**src/rtl/wb_scoreboard.sv**
```systemverilog
// rtl/wb_scoreboard.sv - timed writeback/PC expectation checker with score and optional fail log
// Optional fail-index FIFO: define WB_SCOREBOARD_FAILLOG_EN.
module wb_scoreboard #(
    parameter int XLEN       = 32,
    parameter int NUM_CHECKS = 16,
    parameter int MAX_SCORE  = 60,
    parameter int FAIL_DEPTH = 4
) (
    input  logic                          clk,
    input  logic                          reset,
    input  logic                          cfg_we,
    input  logic [$clog2(NUM_CHECKS)-1:0] cfg_addr,
    input  logic [7:0]                    cfg_gap,
    input  logic [1:0]                    cfg_kind,
    input  logic [XLEN-1:0]               cfg_exp_data,
    input  logic [XLEN-1:0]               cfg_exp_pc,
    input  logic [7:0]                    cfg_penalty,
    input  logic [$clog2(NUM_CHECKS):0]   cfg_num,
    input  logic                          start,
    input  logic [XLEN-1:0]               wb_data,
    input  logic [XLEN-1:0]               pc,
    output logic                          busy,
    output logic                          done,
    output logic [15:0]                   score,
    output logic [7:0]                    fail_count,
    output logic                          fail_valid,
    output logic [$clog2(NUM_CHECKS)-1:0] fail_idx,
    input  logic                          fail_pop
);

    localparam int IW = $clog2(NUM_CHECKS);
    localparam int NW = IW + 1;
    localparam logic [NW-1:0] NUM_MAX    = NW'(NUM_CHECKS);
    localparam logic [15:0]   SCORE_INIT = 16'(MAX_SCORE);

    typedef enum logic [1:0] {IDLE, WAIT, CHECK, DONE} state_t;

    state_t            state, state_nxt;
    logic [IW-1:0]     idx;
    logic [7:0]        gap_cnt;
    logic [NW-1:0]     num_lat;

    logic [7:0]        gap_tab  [NUM_CHECKS];
    logic [1:0]        kind_tab [NUM_CHECKS];
    logic [XLEN-1:0]   data_tab [NUM_CHECKS];
    logic [XLEN-1:0]   pc_tab   [NUM_CHECKS];
    logic [7:0]        pen_tab  [NUM_CHECKS];

    function automatic logic [7:0] gap_load(input logic [7:0] g);
        return (g == 8'd0) ? 8'd1 : g;
    endfunction

    logic          cfg_open;
    logic          start_ok;
    logic [NW-1:0] num_clamped;
    logic [IW-1:0] idx_inc;
    logic [7:0]    gap_first;
    logic [7:0]    gap_next;
    logic [1:0]    cur_kind;
    logic [7:0]    cur_pen;
    logic          last;
    logic          miss;

    assign cfg_open    = (state == IDLE) || (state == DONE);
    assign start_ok    = start && cfg_open;
    assign num_clamped = (cfg_num > NUM_MAX) ? NUM_MAX : cfg_num;
    assign idx_inc     = idx + 1'b1;
    assign gap_first   = gap_load(gap_tab[0]);
    assign gap_next    = gap_load(gap_tab[idx_inc]);
    assign cur_kind    = kind_tab[idx];
    assign cur_pen     = pen_tab[idx];
    assign last        = ({1'b0, idx} == (num_lat - NW'(1)));
    assign miss        = (state == CHECK) &&
                         ((cur_kind[0] && (wb_data != data_tab[idx])) ||
                          (cur_kind[1] && (pc != pc_tab[idx])));

    assign busy = (state == WAIT) || (state == CHECK);
    assign done = (state == DONE);

    always_ff @(posedge clk) begin
        if (cfg_we && cfg_open) begin
            gap_tab[cfg_addr]  <= cfg_gap;
            kind_tab[cfg_addr] <= cfg_kind;
            data_tab[cfg_addr] <= cfg_exp_data;
            pc_tab[cfg_addr]   <= cfg_exp_pc;
            pen_tab[cfg_addr]  <= cfg_penalty;
        end
    end

    always_ff @(posedge clk or negedge reset) begin
        if (!reset) begin
            state <= IDLE;
        end else begin
            state <= state_nxt;
        end
    end

    // A gap of 1 means "sample on the very next edge", so skip WAIT entirely.
    always_comb begin
        state_nxt = state;
        case (state)
            IDLE, DONE: begin
                if (start) begin
                    if (num_clamped == '0) begin
                        state_nxt = DONE;
                    end else if (gap_first == 8'd1) begin
                        state_nxt = CHECK;
                    end else begin
                        state_nxt = WAIT;
                    end
                end
            end
            WAIT: begin
                if (gap_cnt <= 8'd2) begin
                    state_nxt = CHECK;
                end
            end
            CHECK: begin
                if (last) begin
                    state_nxt = DONE;
                end else if (gap_next == 8'd1) begin
                    state_nxt = CHECK;
                end else begin
                    state_nxt = WAIT;
                end
            end
            default: state_nxt = IDLE;
        endcase
    end

    always_ff @(posedge clk or negedge reset) begin
        if (!reset) begin
            idx        <= '0;
            gap_cnt    <= 8'd0;
            num_lat    <= '0;
            score      <= 16'd0;
            fail_count <= 8'd0;
        end else if (start_ok) begin
            idx        <= '0;
            gap_cnt    <= gap_first;
            num_lat    <= num_clamped;
            score      <= SCORE_INIT;
            fail_count <= 8'd0;
        end else if (state == WAIT) begin
            gap_cnt <= gap_cnt - 8'd1;
        end else if (state == CHECK) begin
            if (miss) begin
                score      <= (score > {8'd0, cur_pen}) ? (score - {8'd0, cur_pen}) : 16'd0;
                fail_count <= (fail_count == 8'hFF) ? fail_count : (fail_count + 8'd1);
            end
            if (!last) begin
                idx     <= idx_inc;
                gap_cnt <= gap_next;
            end
        end
    end

`ifdef WB_SCOREBOARD_FAILLOG_EN
    localparam int PW = $clog2(FAIL_DEPTH);
    localparam logic [PW:0] FIFO_FULL = (PW + 1)'(FAIL_DEPTH);

    logic [IW-1:0] fifo_mem [FAIL_DEPTH];
    logic [PW-1:0] rd_ptr, wr_ptr;
    logic [PW:0]   fifo_cnt;
    logic          do_pop, do_push;

    assign fail_valid = (fifo_cnt != '0);
    assign fail_idx   = fail_valid ? fifo_mem[rd_ptr] : '0;
    assign do_pop     = fail_pop && fail_valid;
    // When full, a push only lands if the head is leaving on the same edge.
    assign do_push    = miss && ((fifo_cnt != FIFO_FULL) || do_pop);

    always_ff @(posedge clk) begin
        if (do_push) begin
            fifo_mem[wr_ptr] <= idx;
        end
    end

    always_ff @(posedge clk or negedge reset) begin
        if (!reset) begin
            rd_ptr   <= '0;
            wr_ptr   <= '0;
            fifo_cnt <= '0;
        end else if (start_ok) begin
            rd_ptr   <= '0;
            wr_ptr   <= '0;
            fifo_cnt <= '0;
        end else begin
            if (do_pop) begin
                rd_ptr <= rd_ptr + 1'b1;
            end
            if (do_push) begin
                wr_ptr <= wr_ptr + 1'b1;
            end
            if (do_push && !do_pop) begin
                fifo_cnt <= fifo_cnt + 1'b1;
            end else if (do_pop && !do_push) begin
                fifo_cnt <= fifo_cnt - 1'b1;
            end
        end
    end
`else
    logic unused_fail_pop;
    assign unused_fail_pop = fail_pop;
    assign fail_valid      = 1'b0;
    assign fail_idx        = '0;
`endif

endmodule
```
**config.mk**
```make
export PLATFORM = asap7
export DESIGN_NAME = wb_scoreboard
export DESIGN_NICKNAME = d
export VERILOG_FILES = /design/src/rtl/wb_scoreboard.sv
export SDC_FILE = /design/constraint.sdc
export NUM_CORES = 1
export LEC_CHECK = 0
export ABC_AREA = 1
export BUFFER_PORTS_ARGS = -buffer_cell BUFx2_ASAP7_75t_R
export CAP_MARGIN = 15
export CORE_MARGIN = 1
export CORE_UTILIZATION = 50
export CORNER = TC
export DETAILED_ROUTE_END_ITERATION = 6
export HOLD_SLACK_MARGIN = 5.0
export PLACE_DENSITY = 0.68
export SLEW_MARGIN = 5
export SYNTH_ARGS = -nofsm -noshare
export SYNTH_HDL_FRONTEND = slang
export SYNTH_SLANG_ARGS = --single-unit
```
**constraint.sdc**
```tcl
# times in ps, capacitances in fF
create_clock -name clk -period 627 [get_ports clk]
set_input_delay 62.7 -clock clk [delete_from_list [all_inputs] [get_ports clk]]
set_output_delay 62.7 -clock clk [all_outputs]
set_load 0.5 [all_outputs]
```
==> results of run 1 <==
[through the flow]
| stage | hold WS, ps | total power, mW |
|---|---|---|
| 6_report | 24.3 | 16.7 |
| 5_1_grt | 16.2 | 17.3 |
| 4_1_cts | 7.71 | 16.7 |
| 3_5_place_dp | 58.9 | 14.2 |
| 3_3_place_gp | 58.0 | 14.2 |
| 2_1_floorplan | 41.5 | 13.4 |
[cell families after synthesis]
logic type,Yosys count,share of synthesized area (%)
buffers and inverters,1093,7.26
XOR/XNOR,117,1.81
flip-flops,1355,38.5
other,2,0.00845
AND/OR/NAND/NOR,2902,25.0
AO/OA/AOI/OAI,2752,27.3
adder cells (fa/ha/maj),1,0.0197
[registers in the layout (all words and copies together), names as in the netlist]
signal	count
pc_tab	512
idx	4
pen_tab	128
fail_count	8
data_tab	512
state	2
score	16
num_lat	5
gap_cnt	8
gap_tab	128
kind_tab	32
[where the power goes]
| group | switching [mW] | internal [mW] | total, mW |
|---|---|---|---|
| Clock | 0.958 | 1.50 | 2.45 |
| Combinational | 4.41 | 3.77 | 8.17 |
| Sequential | 1.11 | 4.98 | 6.09 |
[worst max-delay path by stage]
stage / startpoint / endpoint / cells after the start / slack, ps
after global routing: idx[0] / score[6] / 20 / -33
after detailed placement: idx[0] / score[12] / 20 / 14
after global placement: idx[0] / score[12] / 19 / 10
after CTS: idx[0] / score[6] / 18 / 9
after floorplan: idx[0] / score[0] / 19 / 128
final: idx[0] / score[0] / 20 / -11
[cell usage in the layout, fill, tap and decap left out, types with 24 or more instances in the layout]
cell type       n
AND2x2         89
AND3x1         50
AO21x1       1376
AOI21x1       625
BUFx10         33
BUFx2         302
BUFx24         84
BUFx3         133
BUFx6f         96
DFFASRHQNx1    43
DFFHQNx1     1312
INVx1         419
NAND2x1       678
NAND3x1        45
NOR2x1       1965
OA211x2        24
OA21x2         39
OA22x2         35
OAI21x1       596
TIEHIx1        43
XNOR2x2        33
XOR2x2         84
[layer usage]
metal,wire length [um],global-route usage (%),vias to the layer above
M7,0,0,-
M6,0,0,0
M5,427,1.59,0
M4,2030,2.22,297
M3,11000,24.1,3320
M2,9380,29.8,38000
M1,-,-,26600
[what timing repair did]
item	in CTS	in global routing
hold buffers	113	0
endpoints found under the setup margin	0	23
endpoints found under the hold margin	1362	0
setup buffers	0	11
resized for setup	0	17
[cell type report]
cell class,count,area [um2],share of cell area [%]
multi-input combinational,5772,561,51.3
sequential,1355,399,36.5
timing repair buffer,563,56.3,5.15
clock buffer,117,41.5,3.79
inverter,425,19.2,1.76
tap,421,12.3,1.12
clock inverter,23,2.77,0.253
tie,48,2.10,0.192
[worst max-delay path: cells and delay by family (launching register included)]
kind / cells / cell delay [ps]
buffers and inverters: 5 / 175
AND/OR/NAND/NOR: 8 / 141
AO/OA/AOI/OAI: 6 / 96
flip-flops: 1 / 63
XOR/XNOR: 1 / 43
==> flow_metrics.py, run 1 <==
metrics = {
    "sta": {
        "fin_crit_sh_pct": 102,
        "setup-violations-final": 12,
        "finalCriticalPeriod_ps": 638,
        "final-hold-violation-count": 0,
        "finalClockSkew_ps": 12.5,
        "max_freq_ghz": 1.57,
        "setup_tns_ps": -111,
        "worst_pin_slew_ps": 274,
        "postLayoutSetupSlackWorst_ps": -11.0,
        "slew_violations": 0,
        "slew_headroom_pct": 14.2,
    },
    "placed_design": {
        "place_area_um2": 1040,
        "dp_cells": 8455,
        "io_buffer_count": 184,
        "pre_cts_ws_ps": 14.3,
        "place_congestion": 0.568,
        "hpwl_um": 14600,
    },
    "worst_setup_path": {
        "cp-end-kind": "flop",
        "rr_endpoint": "score[0]",
        "ff2ff_path_depth": 20,
        "crit_top_cell": "NAND2x1",
        "r2r_slack_ps": -11,
        "crit_arrival_ps": 712,
        "path_cells": "BUFx6f > CKINVDCx16 > BUFx24 > AOI21x1 > NAND2x1 > AOI21x1 > OAI21x1 > NAND2x1 > XNOR2x2 > NAND2x1 > NOR2x1 > NAND2x1 > NOR2x1 > AOI21x1 > OAI21x1 > BUFx6f > BUFx3 > NOR2x2 > NAND2x1 > OAI21x1",
        "max_stage_delay_ps": 71,
        "path_class": "reg -> reg",
        "slowest_stage": "BUFx24",
        "crit_required_ps": 701,
        "reg2reg_from": "idx[0]",
        "startpoint_type": "flop",
        "crit_fanout": 55,
    },
    "worst_hold_path": {
        "min_path_type": "in -> reg",
        "whs_endpoint": "data_tab[8][28]",
        "min_path_cells": 3,
        "min-delay-start": "cfg_exp_data[28]",
    },
    "clock_tree": {
        "cts_tree": "done",
        "cts.htree.levels": 3,
        "clkLatencyLatePin_ps": 104,
        "clkSlewWorstSetupHoldPaths_ps": 18,
        "cts_buffers": 77,
        "cts_sinks": 1355,
        "clockBufferDepth": 3,
        "ctsRootBufferMaster": "BUFx16f",
    },
    "finish": {
        "fill_cells": 10200,
        "design_area_um2": 1090,
        "nets": 8403,
        "layout.cells.non_filler": 8724,
        "syn2layout_area_growth_pct": 5.69,
        "antenna_cells": 0,
        "postLayoutCoreUtil_pct": 53.0,
        "drive_above_1_share_pct": 12.5,
    },
    "pwr": {
        "power_density_nw_per_um2": 15300,
        "power_leakage_nw": 852,
        "max-vdd-ir-drop_v": 0.00474,
    },
    "floorplan": {
        "core_area_um2": 2060,
        "rows": 168,
        "fp.dieH_um": 47.5,
        "die-area_um2": 2260,
        "start_util_pct": 50.2,
        "dieWidth_um": 47.5,
        "ioPinCount": 191,
    },
    "grt": {
        "grt_pass1_vias": 60700,
        "grt_max_degree": 92,
        "grt_pass1_wl_um": 34300,
        "grt-ovfl-total": 0,
        "grtUsageTotal_pct": 11.9,
    },
    "synthesis": {
        "synth_commonest_cells": "1965 x NOR2x1, 1376 x AO21x1, 1312 x DFFHQNx1",
        "synthFlopType": "DFFHQNx1",
        "synth.area.top_cells": "DFFHQNx1 37%, NOR2x1 17%, AO21x1 12%, AOI21x1 7.0%, OAI21x1 6.7%",
        "ys_ff_latch": 1355,
        "synthArstFlopShare_pct": 3.17,
        "ys_seq_area_share_pct": 38.5,
        "synth_top_area_share_pct": 37.0,
        "yosysMostFrequentCell": "NOR2x1",
        "synth.avg_cell_area_um2": 0.126,
        "postSynthCellCount": 8222,
        "yosysUniqueCellTypes": 42,
        "yosysWarnings": 1,
        "synth_top_area_cell": "DFFHQNx1",
        "netlist_area_um2": 1040,
    },
    "drt": {
        "vias_per_cell": 7.83,
        "drtIter0Drc": 1270,
        "routedWlPerCell_um": 2.62,
        "num_vias": 68300,
        "ant_nets": 0,
        "dr.pass1.iters": 4,
        "route.detailed.drc": 0,
        "wl_um": 22900,
    },
    "outcome": {
        "status": "finished with violations",
        "violations": "negative setup slack",
    },
    "run": {
        "maxCapViolCount": 0,
    },
}
Note: power is estimated with default switching activity, not from simulation.
==> inputs of run 2 (changes only) <==
==> constraint.sdc (replaced) <==
# times in ps, capacitances in fF
create_clock -name clk -period 627 [get_ports clk]
set_input_delay 125.4 -clock clk [delete_from_list [all_inputs] [get_ports clk]]
set_output_delay 125.4 -clock clk [all_outputs]
set_load 0.5 [all_outputs]
==> run 2 against run 1 <==
  * The flow now finishes without violations
  * Cell count is 1.5% lower
  * Flip-flop and latch count is the same
  * Fmax up 5.5%
  * Critical path depth fell by 1
  * Final area fell by 1.2%
  * Clock skew rose by 1.4 ps
  * Via count decreased by 1.1%
  * Wire length decreased by 0.70%
  * Largest power group unchanged
==> flow_metrics.py, run 2 (synthesis results as in run 1) <==
metrics = {
    "sta": {
        "slew_violations": 0,
        "slew_headroom_pct": 28.3,
        "max_freq_ghz": 1.65,
        "finalCriticalPeriod_ps": 605,
        "rsz0062_at_grt": "no",
        "setup_tns_ps": 0,
        "fin_crit_sh_pct": 96.4,
        "finalClockSkew_ps": 13.9,
        "setup-violations-final": 0,
        "worst_pin_slew_ps": 230,
        "final-hold-violation-count": 0,
        "postLayoutSetupSlackWorst_ps": 22.4,
    },
    "floorplan": {
        "rows": 168,
        "fp.dieH_um": 47.5,
        "dieWidth_um": 47.5,
        "core_area_um2": 2060,
        "ioPinCount": 191,
        "die-area_um2": 2260,
        "start_util_pct": 50.2,
    },
    "grt": {
        "grt_max_degree": 79,
        "grt_pass1_wl_um": 34200,
        "grt-ovfl-total": 0,
        "grt_pass1_vias": 60100,
        "grtUsageTotal_pct": 11.8,
    },
    "worst_setup_path": {
        "crit_arrival_ps": 678,
        "path_cells": "BUFx6f > BUFx6f > BUFx3 > NOR2x2 > BUFx6f > AO21x1 > INVx1 > NAND3x1 > AOI21x1 > OAI21x1 > FAx1 > INVx1 > OAI21x1 > OAI21x1 > BUFx3 > AOI211x1 > XOR2x2 > NAND2x1 > OAI21x1",
        "cp-end-kind": "flop",
        "max_stage_delay_ps": 66,
        "crit_fanout": 21,
        "r2r_slack_ps": 22,
        "crit_required_ps": 701,
        "path_class": "reg -> reg",
        "startpoint": "idx[0]",
        "crit_top_cell": "OAI21x1",
        "startpoint_type": "flop",
        "reg2reg_from": "idx[0]",
        "slowest_stage": "DFFASRHQNx1",
    },
    "clock_tree": {
        "cts_hold_buf": 0,
        "ctsRootBufferMaster": "BUFx16f",
        "clockBufferDepth": 3,
        "cts_sinks": 1355,
        "clkSlewWorstSetupHoldPaths_ps": 17,
        "cts_tree": "done",
        "clkLatencyLatePin_ps": 104,
        "cts_buffers": 77,
        "cts.htree.levels": 3,
    },
    "placed_design": {
        "hpwl_um": 14500,
        "pre_cts_ws_ps": 21.2,
        "place_congestion": 0.563,
        "dp_cells": 8448,
        "place_area_um2": 1040,
        "io_buffer_count": 184,
    },
    "drt": {
        "route.detailed.drc": 0,
        "routedWlPerCell_um": 2.64,
        "wirelength_m2_um": 9310,
        "wl_um": 22700,
        "drtIter0Drc": 1336,
        "num_vias": 67500,
        "m4WireLength_um": 2000,
        "dr.pass1.iters": 4,
        "ant_nets": 0,
        "vias_per_cell": 7.86,
        "wl_m3_um": 10900,
    },
    "pwr": {
        "power_mw": 16.6,
        "power_leakage_nw": 835,
        "max-vdd-ir-drop_v": 0.00486,
        "power_density_nw_per_um2": 15300,
    },
    "finish": {
        "multi_input_area_um2": 561,
        "fill_cells": 10300,
        "ff_latch_area_um2": 399,
        "antenna_cells": 0,
        "layout.cells.non_filler": 8594,
        "drive_above_1_share_pct": 11.2,
        "layout_common_cells": "1965 x NOR2x1, 1376 x AO21x1, 1312 x DFFHQNx1",
        "syn2layout_area_growth_pct": 4.41,
        "layout_commonest_cell": "NOR2x1",
        "top_regs": "data_tab: 512 flops, pc_tab: 512 flops",
        "nets": 8273,
        "design_area_um2": 1080,
    },
    "worst_hold_path": {
        "min-delay-start": "cfg_num[2]",
        "min_path_type": "in -> reg",
    },
    "run": {
        "maxCapViolCount": 0,
    },
    "outcome": {
        "status": "completed",
    },
}
-- run 2: area by class of cell --
cell class,instances,share of cell area (%)
well taps,421,1.14
repair buffers,433,4.13
multi-input cells,5772,51.9
tie cells,48,0.194
clock buffers,117,3.69
flip-flops and latches,1355,36.9
inverters,425,1.76
clock inverters,23,0.281
-- run 2: what timing repair did --
action	CTS	global route
endpoints found under the setup margin	0	12
endpoints found under the hold margin	0	0
resized for setup	0	5
setup buffers	0	6
-- run 2: power by group --
part | internal, mW | total [mW] | switching (mW)
clock network | 1.43 | 2.39 | 0.952
logic | 3.71 | 8.09 | 4.38
registers | 4.98 | 6.09 | 1.10
total | 10.1 | 16.6 | 6.44
-- run 2: worst max-delay path: cells and delay by family (launching register included) --
| kind | cells | cell delay (ps) |
|---|---|---|
| and+or+nand+nor | 3 | 64 |
| xor gates and xnor gates | 1 | 45 |
| buffers and inverters | 7 | 197 |
| AOI/OAI and AO/OA | 7 | 160 |
| adders and majority gates | 1 | 27 |
| DFF | 1 | 66 |
-- run 2: per-stage QoR --
stage	hold WS, ps	utilization, %
5_1_grt	35.9	52.4
6_report	46.6	52.4
3_5_place_dp	58.2	50.3
3_3_place_gp	57.8	50.3
2_1_floorplan	56.2	-
4_1_cts	28.7	52.4
-- run 2: final timing paths --
check                                   to  cells past startpoint
max in group asynchronous         score[1]                      1
worst max-delay path             score[12]                     19
worst min-delay path            num_lat[2]                      2
worst max register to register   score[12]                     19
min in group asynchronous       gap_cnt[6]                      1
worst min register to register  num_lat[4]                      1
-- run 2: metal layers --
metal | part of all wire [%] | vias to the layer above | track usage (%)
M3 | 48 | 3060 | 23.8
M6 | 0 | 0 | 0
M2 | 41 | 37800 | 29.5
M5 | 2.3 | 4 | 1.89
M4 | 8.8 | 275 | 2.42
M1 | - | 26400 | -
M7 | 0 | - | 0
